===== config.mk =====
export PLATFORM = asap7
export DESIGN_NAME = multi_cycle_controller_flat
export DESIGN_NICKNAME = d
export VERILOG_FILES = /design/src/rtl/riscv_pkg.sv /design/src/rtl/multi_cycle_controller_if.sv /design/src/rtl/multi_cycle_controller_alu_decoder.sv /design/src/rtl/multi_cycle_controller.sv /design/src/flat_wrapper.sv
export SDC_FILE = /design/constraint.sdc
export NUM_CORES = 1
export LEC_CHECK = 0
export BUFFER_PORTS_ARGS = -buffer_cell BUFx3_ASAP7_75t_R
export CAP_MARGIN = 5
export CORE_ASPECT_RATIO = 1.1
export CORE_MARGIN = 3
export CORE_UTILIZATION = 44
export CORNER = BC
export CTS_CLUSTER_SIZE = 40
export DETAILED_ROUTE_END_ITERATION = 16
export PLACE_DENSITY = 0.84
export SLEW_MARGIN = 5
export SYNTH_ARGS = -nofsm -noshare
export SYNTH_HDL_FRONTEND = slang
export SYNTH_SLANG_ARGS = --single-unit

===== constraint.sdc =====
# times in ps, capacitances in fF
create_clock -name clk -period 140 [get_ports clk]
set_input_delay 7 -clock clk [delete_from_list [all_inputs] [get_ports clk]]
set_output_delay 7 -clock clk [all_outputs]
set_load 2 [all_outputs]

===== src/rtl/riscv_pkg.sv =====
// riscv_pkg
// Shared definitions for the multi-cycle RISC-V control path: FSM state
// enum, opcode constants, ALUOp enum, ALUControl codes and mux select codes.
// The single-cycle core reuses the ALUOp/ALUControl parts.
// Configuration macro: ILLEGAL_TRAP_EN adds the TRAP state to the state enum.
package riscv_pkg;

  typedef enum logic [3:0] {
    FETCH,
    DECODE,
    MEMADR,
    MEMREAD,
    MEMWB,
    MEMWRITE,
    EXECR,
    EXECI,
    ALUWB,
    JAL,
    BEQ
`ifdef ILLEGAL_TRAP_EN
    , TRAP
`endif
  } state_e;

  localparam logic [6:0] OP_LW   = 7'b0000011;
  localparam logic [6:0] OP_SW   = 7'b0100011;
  localparam logic [6:0] OP_RTYP = 7'b0110011;
  localparam logic [6:0] OP_IALU = 7'b0010011;
  localparam logic [6:0] OP_JAL  = 7'b1101111;
  localparam logic [6:0] OP_BEQ  = 7'b1100011;

  typedef enum logic [1:0] {
    ALUOP_ADD,
    ALUOP_SUB,
    ALUOP_FUNCT
  } aluop_e;

  localparam logic [3:0] ALUC_ADD = 4'b0000;
  localparam logic [3:0] ALUC_SUB = 4'b0001;
  localparam logic [3:0] ALUC_AND = 4'b0010;
  localparam logic [3:0] ALUC_OR  = 4'b0011;
  localparam logic [3:0] ALUC_XOR = 4'b0100;
  localparam logic [3:0] ALUC_SLT = 4'b0101;
  localparam logic [3:0] ALUC_SLL = 4'b0110;
  localparam logic [3:0] ALUC_SRL = 4'b0111;
  localparam logic [3:0] ALUC_SRA = 4'b1000;

  localparam logic [1:0] IMM_I = 2'b00;
  localparam logic [1:0] IMM_S = 2'b01;
  localparam logic [1:0] IMM_B = 2'b10;
  localparam logic [1:0] IMM_J = 2'b11;

  localparam logic [1:0] RES_ALUOUT    = 2'b00;
  localparam logic [1:0] RES_MEMDATA   = 2'b01;
  localparam logic [1:0] RES_ALURESULT = 2'b10;

  localparam logic [1:0] SRCA_PC    = 2'b00;
  localparam logic [1:0] SRCA_OLDPC = 2'b01;
  localparam logic [1:0] SRCA_RS1   = 2'b10;

  localparam logic [1:0] SRCB_RS2  = 2'b00;
  localparam logic [1:0] SRCB_IMM  = 2'b01;
  localparam logic [1:0] SRCB_FOUR = 2'b10;

  // Immediate format depends only on the opcode, so it is decoded the same
  // way in every FSM state.
  function automatic logic [1:0] immSrcFor(input logic [6:0] op);
    case (op)
      OP_SW:   return IMM_S;
      OP_BEQ:  return IMM_B;
      OP_JAL:  return IMM_J;
      default: return IMM_I;
    endcase
  endfunction

endpackage


===== src/rtl/multi_cycle_controller_if.sv =====
// multi_cycle_controller_if
// Bundles the instruction fields, memory handshake and datapath control
// strobes between the controller and the datapath.
//   master: datapath side (drives op/funct3/funct7b5/Zero/MemReady)
//   slave : controller side (drives all control outputs)
interface multi_cycle_controller_if;
  logic [6:0] op;
  logic [2:0] funct3;
  logic       funct7b5;
  logic       Zero;
  logic       MemReady;
  logic       MemReq;
  logic       MemWrite;
  logic       IRWrite;
  logic       PCWrite;
  logic       AdrSrc;
  logic       RegWrite;
  logic [1:0] ResultSrc;
  logic [1:0] ALUSrcA;
  logic [1:0] ALUSrcB;
  logic [1:0] ImmSrc;
  logic [3:0] ALUControl;
  logic       Trap;

  modport master (
    output op, funct3, funct7b5, Zero, MemReady,
    input  MemReq, MemWrite, IRWrite, PCWrite, AdrSrc, RegWrite,
           ResultSrc, ALUSrcA, ALUSrcB, ImmSrc, ALUControl, Trap
  );

  modport slave (
    input  op, funct3, funct7b5, Zero, MemReady,
    output MemReq, MemWrite, IRWrite, PCWrite, AdrSrc, RegWrite,
           ResultSrc, ALUSrcA, ALUSrcB, ImmSrc, ALUControl, Trap
  );
endinterface


===== src/rtl/multi_cycle_controller_alu_decoder.sv =====
// alu_decoder
// Combinational map from ALUOp plus instruction fields to ALUControl.
// Ports:
//   aluOp_i      : add / sub / decode-from-funct request from the main FSM
//   funct3_i     : instr[14:12]
//   funct7b5_i   : instr[30]
//   opb5_i       : op[5], separates R-type (1) from I-ALU (0)
//   aluControl_o : ALU operation code
module alu_decoder
  import riscv_pkg::*;
(
  input  aluop_e     aluOp_i,
  input  logic [2:0] funct3_i,
  input  logic       funct7b5_i,
  input  logic       opb5_i,
  output logic [3:0] aluControl_o
);

  // funct3 000 is only a subtract for R-type; addi reuses instr[30] as an
  // immediate bit, hence the op[5] qualifier.
  always_comb begin
    aluControl_o = ALUC_ADD;
    case (aluOp_i)
      ALUOP_ADD: aluControl_o = ALUC_ADD;
      ALUOP_SUB: aluControl_o = ALUC_SUB;
      ALUOP_FUNCT: begin
        case (funct3_i)
          3'b000:  aluControl_o = (opb5_i & funct7b5_i) ? ALUC_SUB : ALUC_ADD;
          3'b001:  aluControl_o = ALUC_SLL;
          3'b010:  aluControl_o = ALUC_SLT;
          3'b011:  aluControl_o = ALUC_ADD;
          3'b100:  aluControl_o = ALUC_XOR;
          3'b101:  aluControl_o = funct7b5_i ? ALUC_SRA : ALUC_SRL;
          3'b110:  aluControl_o = ALUC_OR;
          default: aluControl_o = ALUC_AND;
        endcase
      end
      default: aluControl_o = ALUC_ADD;
    endcase
  end

endmodule


===== src/rtl/multi_cycle_controller.sv =====
// multi_cycle_controller
// Moore-style main FSM sequencing the multi-cycle RISC-V datapath through
// fetch, decode, execute, memory and writeback, with a MemReady wait-state
// handshake on the shared memory port.
// Ports:
//   clk   : core clock, rising edge
//   rst_n : asynchronous active-low reset; holds the FSM in FETCH with all
//           write strobes and Trap forced low
//   bus   : slave side of multi_cycle_controller_if (instruction fields,
//           Zero, MemReady in; all control selects and strobes out)
// Configuration macro: ILLEGAL_TRAP_EN -- when defined, an illegal opcode
// parks the FSM in TRAP (Trap=1) until reset; otherwise it is a no-op.
module multi_cycle_controller
  import riscv_pkg::*;
(
  input  logic                           clk,
  input  logic                           rst_n,
  multi_cycle_controller_if.slave        bus
);

  state_e     state_q, state_d;
  aluop_e     aluOp;
  logic [3:0] aluControl;
  logic       memReq, memWrite, irWrite, pcWrite, adrSrc, regWrite, trap;
  logic [1:0] resultSrc, aluSrcA, aluSrcB;

  // Reset lands in FETCH straight away so the FETCH selects appear on the
  // outputs before any clock edge.
  always_ff @(posedge clk or negedge rst_n) begin
    if (!rst_n) state_q <= FETCH;
    else        state_q <= state_d;
  end

  // MemReady only matters in the three states that own the memory port.
  always_comb begin
    state_d = state_q;
    case (state_q)
      FETCH:    if (bus.MemReady) state_d = DECODE;
      DECODE: begin
        case (bus.op)
          OP_LW, OP_SW: state_d = MEMADR;
          OP_RTYP:      state_d = EXECR;
          OP_IALU:      state_d = EXECI;
          OP_JAL:       state_d = JAL;
          OP_BEQ:       state_d = BEQ;
`ifdef ILLEGAL_TRAP_EN
          default:      state_d = TRAP;
`else
          default:      state_d = FETCH;
`endif
        endcase
      end
      MEMADR:   state_d = (bus.op == OP_SW) ? MEMWRITE : MEMREAD;
      MEMREAD:  if (bus.MemReady) state_d = MEMWB;
      MEMWRITE: if (bus.MemReady) state_d = FETCH;
      EXECR, EXECI, JAL: state_d = ALUWB;
      MEMWB, ALUWB, BEQ: state_d = FETCH;
`ifdef ILLEGAL_TRAP_EN
      TRAP:     state_d = TRAP;
`endif
      default:  state_d = FETCH;
    endcase
  end

  // Per-state control word. Everything defaults to 0 so unused selects are
  // driven low; the memory-completing strobes follow MemReady so a stalled
  // access never writes early.
  always_comb begin
    memReq    = 1'b0;
    memWrite  = 1'b0;
    irWrite   = 1'b0;
    pcWrite   = 1'b0;
    adrSrc    = 1'b0;
    regWrite  = 1'b0;
    trap      = 1'b0;
    resultSrc = RES_ALUOUT;
    aluSrcA   = SRCA_PC;
    aluSrcB   = SRCB_RS2;
    aluOp     = ALUOP_ADD;
    case (state_q)
      FETCH: begin
        memReq    = 1'b1;
        aluSrcB   = SRCB_FOUR;
        resultSrc = RES_ALURESULT;
        irWrite   = bus.MemReady;
        pcWrite   = bus.MemReady;
      end
      DECODE: begin
        aluSrcA = SRCA_OLDPC;
        aluSrcB = SRCB_IMM;
      end
      MEMADR: begin
        aluSrcA = SRCA_RS1;
        aluSrcB = SRCB_IMM;
      end
      EXECI: begin
        aluSrcA = SRCA_RS1;
        aluSrcB = SRCB_IMM;
        aluOp   = ALUOP_FUNCT;
      end
      MEMREAD: begin
        memReq = 1'b1;
        adrSrc = 1'b1;
      end
      MEMWRITE: begin
        memReq   = 1'b1;
        adrSrc   = 1'b1;
        memWrite = bus.MemReady;
      end
      MEMWB: begin
        resultSrc = RES_MEMDATA;
        regWrite  = 1'b1;
      end
      ALUWB: regWrite = 1'b1;
      EXECR: begin
        aluSrcA = SRCA_RS1;
        aluSrcB = SRCB_RS2;
        aluOp   = ALUOP_FUNCT;
      end
      JAL: begin
        aluSrcA = SRCA_OLDPC;
        aluSrcB = SRCB_FOUR;
        pcWrite = 1'b1;
      end
      BEQ: begin
        aluSrcA = SRCA_RS1;
        aluSrcB = SRCB_RS2;
        aluOp   = ALUOP_SUB;
        pcWrite = bus.Zero;
      end
`ifdef ILLEGAL_TRAP_EN
      TRAP: trap = 1'b1;
`endif
      default: ;
    endcase
  end

  alu_decoder u_alu_decoder (
    .aluOp_i      (aluOp),
    .funct3_i     (bus.funct3),
    .funct7b5_i   (bus.funct7b5),
    .opb5_i       (bus.op[5]),
    .aluControl_o (aluControl)
  );

  // The state is already FETCH during reset, but FETCH's IRWrite/PCWrite
  // follow MemReady, so the strobes are gated with rst_n explicitly.
  assign bus.MemReq     = memReq;
  assign bus.AdrSrc     = adrSrc;
  assign bus.ResultSrc  = resultSrc;
  assign bus.ALUSrcA    = aluSrcA;
  assign bus.ALUSrcB    = aluSrcB;
  assign bus.ALUControl = aluControl;
  assign bus.ImmSrc     = immSrcFor(bus.op);
  assign bus.MemWrite   = memWrite & rst_n;
  assign bus.IRWrite    = irWrite  & rst_n;
  assign bus.PCWrite    = pcWrite  & rst_n;
  assign bus.RegWrite   = regWrite & rst_n;
  assign bus.Trap       = trap     & rst_n;

endmodule


===== src/flat_wrapper.sv =====
// flat-port wrapper written by rule: the top's interface ports become plain ports
module multi_cycle_controller_flat import riscv_pkg::*;
  (clk, rst_n, bus_op, bus_funct3, bus_funct7b5, bus_Zero, bus_MemReady, bus_MemReq, bus_MemWrite, bus_IRWrite, bus_PCWrite, bus_AdrSrc, bus_RegWrite, bus_ResultSrc, bus_ALUSrcA, bus_ALUSrcB, bus_ImmSrc, bus_ALUControl, bus_Trap);
  multi_cycle_controller_if bus_i ();
  input  logic clk;
  input  logic rst_n;
  input wire logic [$bits(bus_i.op)-1:0] bus_op;
  input wire logic [$bits(bus_i.funct3)-1:0] bus_funct3;
  input wire logic [$bits(bus_i.funct7b5)-1:0] bus_funct7b5;
  input wire logic [$bits(bus_i.Zero)-1:0] bus_Zero;
  input wire logic [$bits(bus_i.MemReady)-1:0] bus_MemReady;
  output wire logic [$bits(bus_i.MemReq)-1:0] bus_MemReq;
  output wire logic [$bits(bus_i.MemWrite)-1:0] bus_MemWrite;
  output wire logic [$bits(bus_i.IRWrite)-1:0] bus_IRWrite;
  output wire logic [$bits(bus_i.PCWrite)-1:0] bus_PCWrite;
  output wire logic [$bits(bus_i.AdrSrc)-1:0] bus_AdrSrc;
  output wire logic [$bits(bus_i.RegWrite)-1:0] bus_RegWrite;
  output wire logic [$bits(bus_i.ResultSrc)-1:0] bus_ResultSrc;
  output wire logic [$bits(bus_i.ALUSrcA)-1:0] bus_ALUSrcA;
  output wire logic [$bits(bus_i.ALUSrcB)-1:0] bus_ALUSrcB;
  output wire logic [$bits(bus_i.ImmSrc)-1:0] bus_ImmSrc;
  output wire logic [$bits(bus_i.ALUControl)-1:0] bus_ALUControl;
  output wire logic [$bits(bus_i.Trap)-1:0] bus_Trap;
  assign bus_i.op = bus_op;
  assign bus_i.funct3 = bus_funct3;
  assign bus_i.funct7b5 = bus_funct7b5;
  assign bus_i.Zero = bus_Zero;
  assign bus_i.MemReady = bus_MemReady;
  assign bus_MemReq = bus_i.MemReq;
  assign bus_MemWrite = bus_i.MemWrite;
  assign bus_IRWrite = bus_i.IRWrite;
  assign bus_PCWrite = bus_i.PCWrite;
  assign bus_AdrSrc = bus_i.AdrSrc;
  assign bus_RegWrite = bus_i.RegWrite;
  assign bus_ResultSrc = bus_i.ResultSrc;
  assign bus_ALUSrcA = bus_i.ALUSrcA;
  assign bus_ALUSrcB = bus_i.ALUSrcB;
  assign bus_ImmSrc = bus_i.ImmSrc;
  assign bus_ALUControl = bus_i.ALUControl;
  assign bus_Trap = bus_i.Trap;
  multi_cycle_controller u_core (.clk(clk), .rst_n(rst_n), .bus(bus_i));
endmodule

==> results of run 1 <==
## layer usage
metal  part of all wire (%)  GRT usage, %
M6                        0             0
M2                       29          6.81
M7                        0             0
M4                       15          2.35
M5                      6.2          2.11
M3                       50          8.19
## power breakdown
part	internal (mW)	switching, mW
clock	0.0282	0.0195
sequential	0.0527	0.00759
combinational	0.427	0.315
total	0.508	0.342
## per-stage QoR
stage | area (sq um) | cells | utilization (%)
global route | 18.6 | 200 | 82.6
detailed placement | 16.1 | 183 | 71.5
global placement | 16.1 | 183 | 71.5
CTS | 18.5 | 199 | 82.0
floorplan | 10.8 | 101 | -
finish | 18.6 | 200 | 82.6
## synthesized netlist by cell type (all sizes together)
master and instances:
OA211 2, AND2 5, OAI21 1, AO32 1, AND3 10, TIEHI 1, XNOR2 2, BUF 5
NOR3 2, OA31 2, OR4 1, TIELO 1, XOR2 2, NOR2 2, AND5 5, DFFASRHQN 4
OR3 6, AND4 11, AO21 9, AOI21 3, NAND2 7, AO31 1, INV 12, OA21 3
## worst min-delay path, delay by kind of cell
kind	cells	cell delay [ps]
buffers and inverters	3	41
## kinds of logic after synthesis
family	Yosys count	synth area share, %
buffers and inverters	17	9.54
AO/OA/AOI/OAI	22	24.1
other	2	0.817
AND/OR/NAND/NOR	49	45.2
XOR/XNOR	4	6.13
flip-flops	4	14.2
## worst min path at each step
stage | start | end | slack [ps]
after floorplan | rst_n | u_core.state_q[0] | -10
after global placement | rst_n | u_core.state_q[1] | 7
after detailed placement | rst_n | u_core.state_q[1] | 7
after CTS | rst_n | u_core.state_q[0] | 2
after global routing | rst_n | u_core.state_q[0] | 2
final | rst_n | u_core.state_q[0] | 2
## repair_timing
action,CTS,global route
gates resized for setup,24,4
hold endpoints to repair,4,0
hold buffers,2,0
gates cloned,1,0
endpoints found under the setup margin,19,20
setup buffers,10,2
pin swaps,10,4
## final cells by class
type	instances	area [sq um]	area share [%]
multi-input combinational	75	8.65	46.4
timing repair buffer	65	6.40	34.3
sequential	4	1.52	8.13
tap	36	1.05	5.63
inverter	12	0.598	3.21
clock buffer	3	0.219	1.17
tie	5	0.219	1.17
==> metrics.txt, run 1 <==
HP Class=input port to async pin; Buf+Inv Stages, Crit Path=4; CTS max path bufs=2; worst slew pin tran=29.7 ps; Yosys top cell area share=14.2%; synthesis warning total=1; Critical Path End=bus_ALUSrcB[1]; DR vias/cell=6.15; DR vias=1229; max_slew headroom=90.7%; critical path class=flop to primary output; Fillers=103; M2 Routed Length=116 um; leading area contributor after synthesis=DFFASRHQNx1; top post-synthesis cells by area=DFFASRHQNx1 14%, AND4x1 10%, AO21x1 7.4%, AND3x1 6.5%, NAND2x1 5.7%; I/O Pins=34; crit-path leading delay family=buffers and inverters; GPL Wtd Cong=0.509; Netlist cell types=30; Seq/Total Area, Yosys=14.2%; final worst path period share=124%; max reg flops=4; commonest cells after routing, fill and taps aside=49 x BUFx3, 13 x BUFx6f, 11 x AND4x1, 9 x AO21x1, 7 x INVx1; number of synthesized register bits=4; Setup-failing EPs final=19; Power Density=45600 mW/mm^2; clock sinks=4; Antenna diodes=0; Total GRT Usage=3.99%; ratio of cells with drive above 1 in the final layout=57.9%; MaxCap Viol Count=0; Initial Utilization=47.4%; Largest stage delay, worst path=41 ps; setup slack after placement=-9.87 ps; Tot Pwr=850 uW; Leakage=14.5 nW; Avg Inst Size Synth=0.109 sq um; Post-Synthesis Cells=98; highest-delay cell along the critical path=DFFASRHQNx1; Clock Latency Late Sink=26 ps; Final nets=181; Mapped Area=10.7 sq um; CTS tree=done; total wire length=406 um; DRC viols=0; Crit path top cell by count=BUFx3; largest register by flop count=u_core.state_q; core box area=22.6 sq um; grt ovf=0; Die H=11.2 um; Die Area=120 sq um; drt pass-1 iters=4; DPL Wire Length=307 um; initial drt markers=50; Req. time, crit path=133 ps; critical path depth=6; Worst R2R Path Depth=6; Area Overhead vs Synth=74.2%; Detail Route Antenna Nets=0; biggest regs=u_core.state_q (4); setup TNS=-478 ps; vias in the first global route=1199; critical path arrival=166 ps; I/O Buffers=32; RSZ-0062 raised after global routing=yes; clock slew at reported path FFs=8 ps; M4 Wirelength=62 um; r2r setup slk=-29 ps; H-tree depth=1; Clock Skews=1.12 ps; status=finished with violations; Final Hold Slack=2.20 ps; Worst setup SP type=flop; CP Capture Type=primary output; first-pass GRT wire length=597 um; CP max FO=6; routed wl M3=201 um; Peak Freq=5780 MHz; CTS buffer count=3; Root Driver=BUFx2; Slew Limit Fails=0; Peak VDD IR=17.8 mV; # rows=18; pin count of the biggest net entering global routing=7; CP Cell Sequence=BUFx6f > INVx2 > BUFx3 > AND3x2 > AO21x1 > BUFx3; chip width=10.7 um; CP startpoint=u_core.state_q[0]; Final WS setup=-33.0 ps; wire per inst=2.03 um; failing checks=negative setup slack; Crit Reg-Reg Startpoint=u_core.state_q[1]; Hold Fails Final Rpt=0; r2r endpoint=u_core.state_q[0]; leading cell type in the layout, fill and taps excluded=BUFx3; Final min period=173 ps
No activity file was read; power rests on OpenSTA's default activity.
==> run 2: changes to the inputs <==
RECOVER_POWER = 25   (was default)
==> run 2 against run 1 <==
Against the previous run:
- the flow still finishes with violations (negative setup slack)
- clock skew stayed put
- largest power group unchanged
- first-iteration DRC count did not move
- critical endpoint unchanged
- total power barely moved
- critical path depth unchanged
- combinational power about the same
- sequential power is essentially flat
- critical path type unchanged
- clock-buffer cell count stayed put
- non-clock buffer count unchanged
- cell count did not move
==> metrics.txt, run 2 (synthesized netlist as in run 1, its figures left out) <==
Peak Freq=5780 MHz; core box area=22.6 sq um; Worst setup SP type=flop; highest-delay cell along the critical path=DFFASRHQNx1; fin area=18.6 sq um; I/O Buffers=32; r2r setup slk=-29 ps; CTS tree=done; initial drt markers=50; Clock Skews=1.12 ps; GPL Wtd Cong=0.509; routed wl M3=201 um; Clock Latency Late Sink=26 ps; total wire length=406 um; I/O Pins=34; Worst R2R Path Depth=6; DRC viols=0; Die Area=120 sq um; final worst path period share=124%; largest register by flop count=u_core.state_q; Die H=11.2 um; Crit path top cell by count=BUFx3; commonest cells after routing, fill and taps aside=48 x BUFx3, 13 x BUFx6f, 11 x AND4x1, 9 x AO21x1; grt ovf=0; Final WS setup=-33.0 ps; Power Density=45600 mW/mm^2; CTS max path bufs=2; worst slew pin tran=29.7 ps; # rows=18; biggest regs=u_core.state_q (4); H-tree depth=1; leading cell type in the layout, fill and taps excluded=BUFx3; critical path arrival=166 ps; Final nets=181; critical path depth=6; M2 Routed Length=116 um; Hold Fails Final Rpt=0; failing checks=negative setup slack; vias in the first global route=1199; DR vias/cell=6.14; DPL Wire Length=307 um; wire per inst=2.03 um; Setup-failing EPs final=19; drt pass-1 iters=4; CP max FO=6; max reg flops=4; clock slew at reported path FFs=8 ps; Final min period=173 ps; Total GRT Usage=3.99%; HP Class=input port to async pin; Final Hold Slack=4.45 ps; critical path class=flop to primary output; Layout Utilization=82.6%; CP Cell Sequence=BUFx6f > INVx2 > BUFx3 > AND3x2 > AO21x1 > BUFx3; DR vias=1227; Area Overhead vs Synth=74.1%; Placed Cells incl. Taps=183; Slew Limit Fails=0; Buf+Inv Stages, Crit Path=4; Leakage=14.4 nW; CP Capture Type=primary output; placed cell area=16.1 sq um; Peak VDD IR=17.8 mV; Largest stage delay, worst path=41 ps; MaxCap Viol Count=0; Detail Route Antenna Nets=0; max_slew headroom=90.7%; chip width=10.7 um; Root Driver=BUFx2; clock sinks=4; first-pass GRT wire length=597 um; status=finished with violations; non-filler instance count after layout=200; CTS buffer count=3; RSZ-0062 raised after global routing=yes; Initial Utilization=47.4%; M4 Wirelength=62 um; Req. time, crit path=133 ps; Antenna diodes=0; ratio of cells with drive above 1 in the final layout=57.9%; crit-path leading delay family=buffers and inverters; Top Layer Used=M5; setup slack after placement=-9.87 ps; pin count of the biggest net entering global routing=7
[run 2: area by class of cell]
class                   instances  area, sq um
clock buffers                   3        0.219
fillers                       102         3.94
inverters                      12        0.598
multi-input cells              75         8.65
flip-flops and latches          4         1.52
well taps                      36         1.05
tie cells                       5        0.219
repair buffers                 65         6.39
[run 2: final timing paths]
| check | start | endpoint |
|---|---|---|
| setup / recovery | u_core.state_q[0] | bus_ALUSrcB[1] |
| hold / removal | rst_n | u_core.state_q[0] |
| setup reg to reg | u_core.state_q[1] | u_core.state_q[0] |
| hold reg to reg | u_core.state_q[1] | u_core.state_q[3] |
| max in group asynchronous | rst_n | u_core.state_q[1] |
| min in group clk | bus_op[4] | u_core.state_q[0] |
[run 2: worst register-to-register path, stage by stage, from the launching register on]
cell and delay, ps:
DFFASRHQNx1 47, BUFx3 21, BUFx3 16, BUFx6f 12
AND3x4 19, AND4x1 22, OA31x2 20
[run 2: stage by stage]
stage               setup TNS (ps)  total power [mW]
global route                  -539             0.877
floorplan                    -26.0             0.429
finish                        -478             0.849
detailed placement           -62.7             0.678
CTS                           -413             0.841
global placement             -50.9             0.672
[run 2: repair_timing]
item | CTS | global route
gates cloned | 1 | 0
resized for setup | 24 | 4
hold buffers | 2 | 0
pin swaps | 10 | 4
setup buffers | 10 | 2
endpoints found under the hold margin | 4 | 0
endpoints found under the setup margin | 19 | 20
[run 2: routing by layer]
metal,vias up,GRT usage [%]
M4,18,2.35
M6,0,0
M1,486,-
M2,629,6.81
M7,-,0
M5,0,2.11
M3,94,8.19
[run 2: where the power goes]
| group | internal [mW] | switching [mW] | total, mW |
|---|---|---|---|
| Sequential | 0.0527 | 0.00759 | 0.0602 |
| Combinational | 0.427 | 0.315 | 0.741 |
| Clock | 0.0282 | 0.0195 | 0.0478 |
| Total | 0.508 | 0.342 | 0.849 |
==> run 3: changes to the inputs <==
CELL_PAD_IN_SITES_DETAIL_PLACEMENT = 1   (was default)
CELL_PAD_IN_SITES_GLOBAL_PLACEMENT = 1   (was default)
CORE_MARGIN = default   (was 3)
CORE_UTILIZATION = 32   (was 44)
PLACE_DENSITY = 0.83   (was 0.84)
==> run 3 against run 2 <==
Against the previous run:
- the run still ends with negative setup slack unresolved
- highest routed layer unchanged
- sequential share of layout area barely moved
- first-iteration DRC count fell by 8.0%
- clock skew fell by 0.18 ps
- clock power fell by 5.6%
- cell count rose by 3.5%
- flip-flop and latch count did not move
- via count rose by 0.41%
- total power rose by 2.7%
- die area fell by 49%
- global-route usage rose by 3.8 points
- hold slack improved by 1.5 ps
==> metrics.txt, run 3 (synthesized netlist as in run 1, its figures left out) <==
Placed Cells incl. Taps=192; clock slew at reported path FFs=7 ps; Crit path top cell by count=BUFx6f; commonest cells after routing, fill and taps aside=46 x BUFx3, 14 x BUFx6f, 11 x AND4x1, 9 x AO21x1, 8 x INVx1; Final min period=180 ps; MaxCap Viol Count=0; Clock Skews=0.937 ps; Tot Pwr=872 uW; grt ovf=0; max_slew headroom=87.0%; biggest regs=u_core.state_q (4); Die Area=60.6 sq um; critical path arrival=173 ps; Detail Route Antenna Nets=0; total wire length=385 um; Initial Utilization=33.0%; critical path depth=5; Slew Limit Fails=0; leading cell type in the layout, fill and taps excluded=BUFx3; GPL Wtd Cong=0.518; largest register by flop count=u_core.state_q; DRC viols=0; HP Class=input port to async pin; # rows=22; clock sinks=4; Final Hold Slack=5.95 ps; initial drt markers=46; r2r endpoint=u_core.state_q[0]; Worst R2R Path Depth=6; highest-delay cell along the critical path=DFFASRHQNx1; worst slew pin tran=41.5 ps; Power Density=46900 mW/mm^2; M4 Wirelength=28 um; Req. time, crit path=133 ps; placed cell area=16.4 sq um; I/O Buffers=32; wire per inst=1.86 um; Worst setup SP type=flop; failing checks=negative setup slack; Peak VDD IR=22.1 mV; setup slack after placement=-15.8 ps; first-pass GRT wire length=603 um; Clock Latency Late Sink=25 ps; drt pass-1 iters=2; Crit Reg-Reg Startpoint=u_core.state_q[1]; M2 Routed Length=132 um; final worst path period share=128%; pin count of the biggest net entering global routing=10; Largest stage delay, worst path=54 ps; crit-path leading delay family=flip-flops; Final WS setup=-39.5 ps; status=finished with violations; critical path class=flop to primary output; Root Driver=BUFx2; Buf+Inv Stages, Crit Path=3; Area Overhead vs Synth=73.8%; DR vias/cell=5.95; ratio of cells with drive above 1 in the final layout=55.8%; Setup-failing EPs final=20; Leakage=14.1 nW; DR vias=1232; chip width=7.51 um; Die H=8.06 um; Final nets=180; vias in the first global route=1264; core box area=32.4 sq um; CTS buffer count=3; setup TNS=-551 ps; r2r setup slk=-29 ps; CP Cell Sequence=BUFx6f > BUFx6f > XOR2x2 > AND3x1 > BUFx3; CTS max path bufs=2; CTS tree=done; non-filler instance count after layout=207; I/O Pins=34; Hold Fails Final Rpt=0; DPL Wire Length=274 um; RSZ-0062 raised after global routing=yes; CP Capture Type=primary output; fin area=18.6 sq um; Total GRT Usage=7.80%; max reg flops=4; Layout Utilization=57.4%; CP max FO=4; Peak Freq=5570 MHz; H-tree depth=1; Antenna diodes=0; routed wl M3=208 um
-- run 3: cell types whose count changed in the layout (fill, tap and decap cells not counted), sizes merged --
cell  change
BUF       -1
-- run 3: cell type report --
| cell class | count | area, sq um |
|---|---|---|
| clock buffer | 3 | 0.219 |
| fill | 263 | 13.8 |
| inverter | 12 | 0.612 |
| multi-input combinational | 75 | 8.35 |
| sequential | 4 | 1.52 |
| tap | 44 | 1.28 |
| tie | 5 | 0.219 |
| timing repair buffer | 64 | 6.40 |
-- run 3: power breakdown --
group	switching (mW)	internal, mW
logic	0.324	0.444
clock network	0.0170	0.0281
registers	0.00641	0.0527
total	0.347	0.525
-- run 3: worst max path at each step --
| stage | startpoint | to | slack [ps] |
|---|---|---|---|
| 2_1_floorplan | u_core.state_q[0] | u_core.state_q[0] | -12 |
| 3_3_place_gp | u_core.state_q[1] | bus_ALUControl[3] | -13 |
| 3_5_place_dp | u_core.state_q[1] | u_core.state_q[0] | -16 |
| 4_1_cts | u_core.state_q[1] | bus_AdrSrc | -34 |
| 5_1_grt | u_core.state_q[1] | bus_AdrSrc | -41 |
| 6_report | u_core.state_q[1] | bus_AdrSrc | -40 |
-- run 3: per-layer routing --
layer | part of all wire, % | up-vias | track usage [%]
M7 | 0 | - | 0
M5 | 4.2 | 0 | 2.58
M1 | - | 485 | -
M6 | 0 | 0 | 0
M4 | 7.3 | 23 | 2.69
M2 | 34 | 651 | 14.9
M3 | 54 | 73 | 17.4
-- run 3: worst register-to-register path, stage delays in order (launching register included) --
cell	delay [ps]
DFFASRHQNx1	54
BUFx3	21
XNOR2x1	18
NAND2x1	10
BUFx3	16
AOI21x1	14
OA31x2	22
-- run 3: timing repair --
action,4_1_cts,5_1_grt
pin swaps,9,7
hold buffers,2,0
endpoints found under the setup margin,19,20
hold endpoints to repair,4,0
setup buffers,9,3
resized for setup,18,9
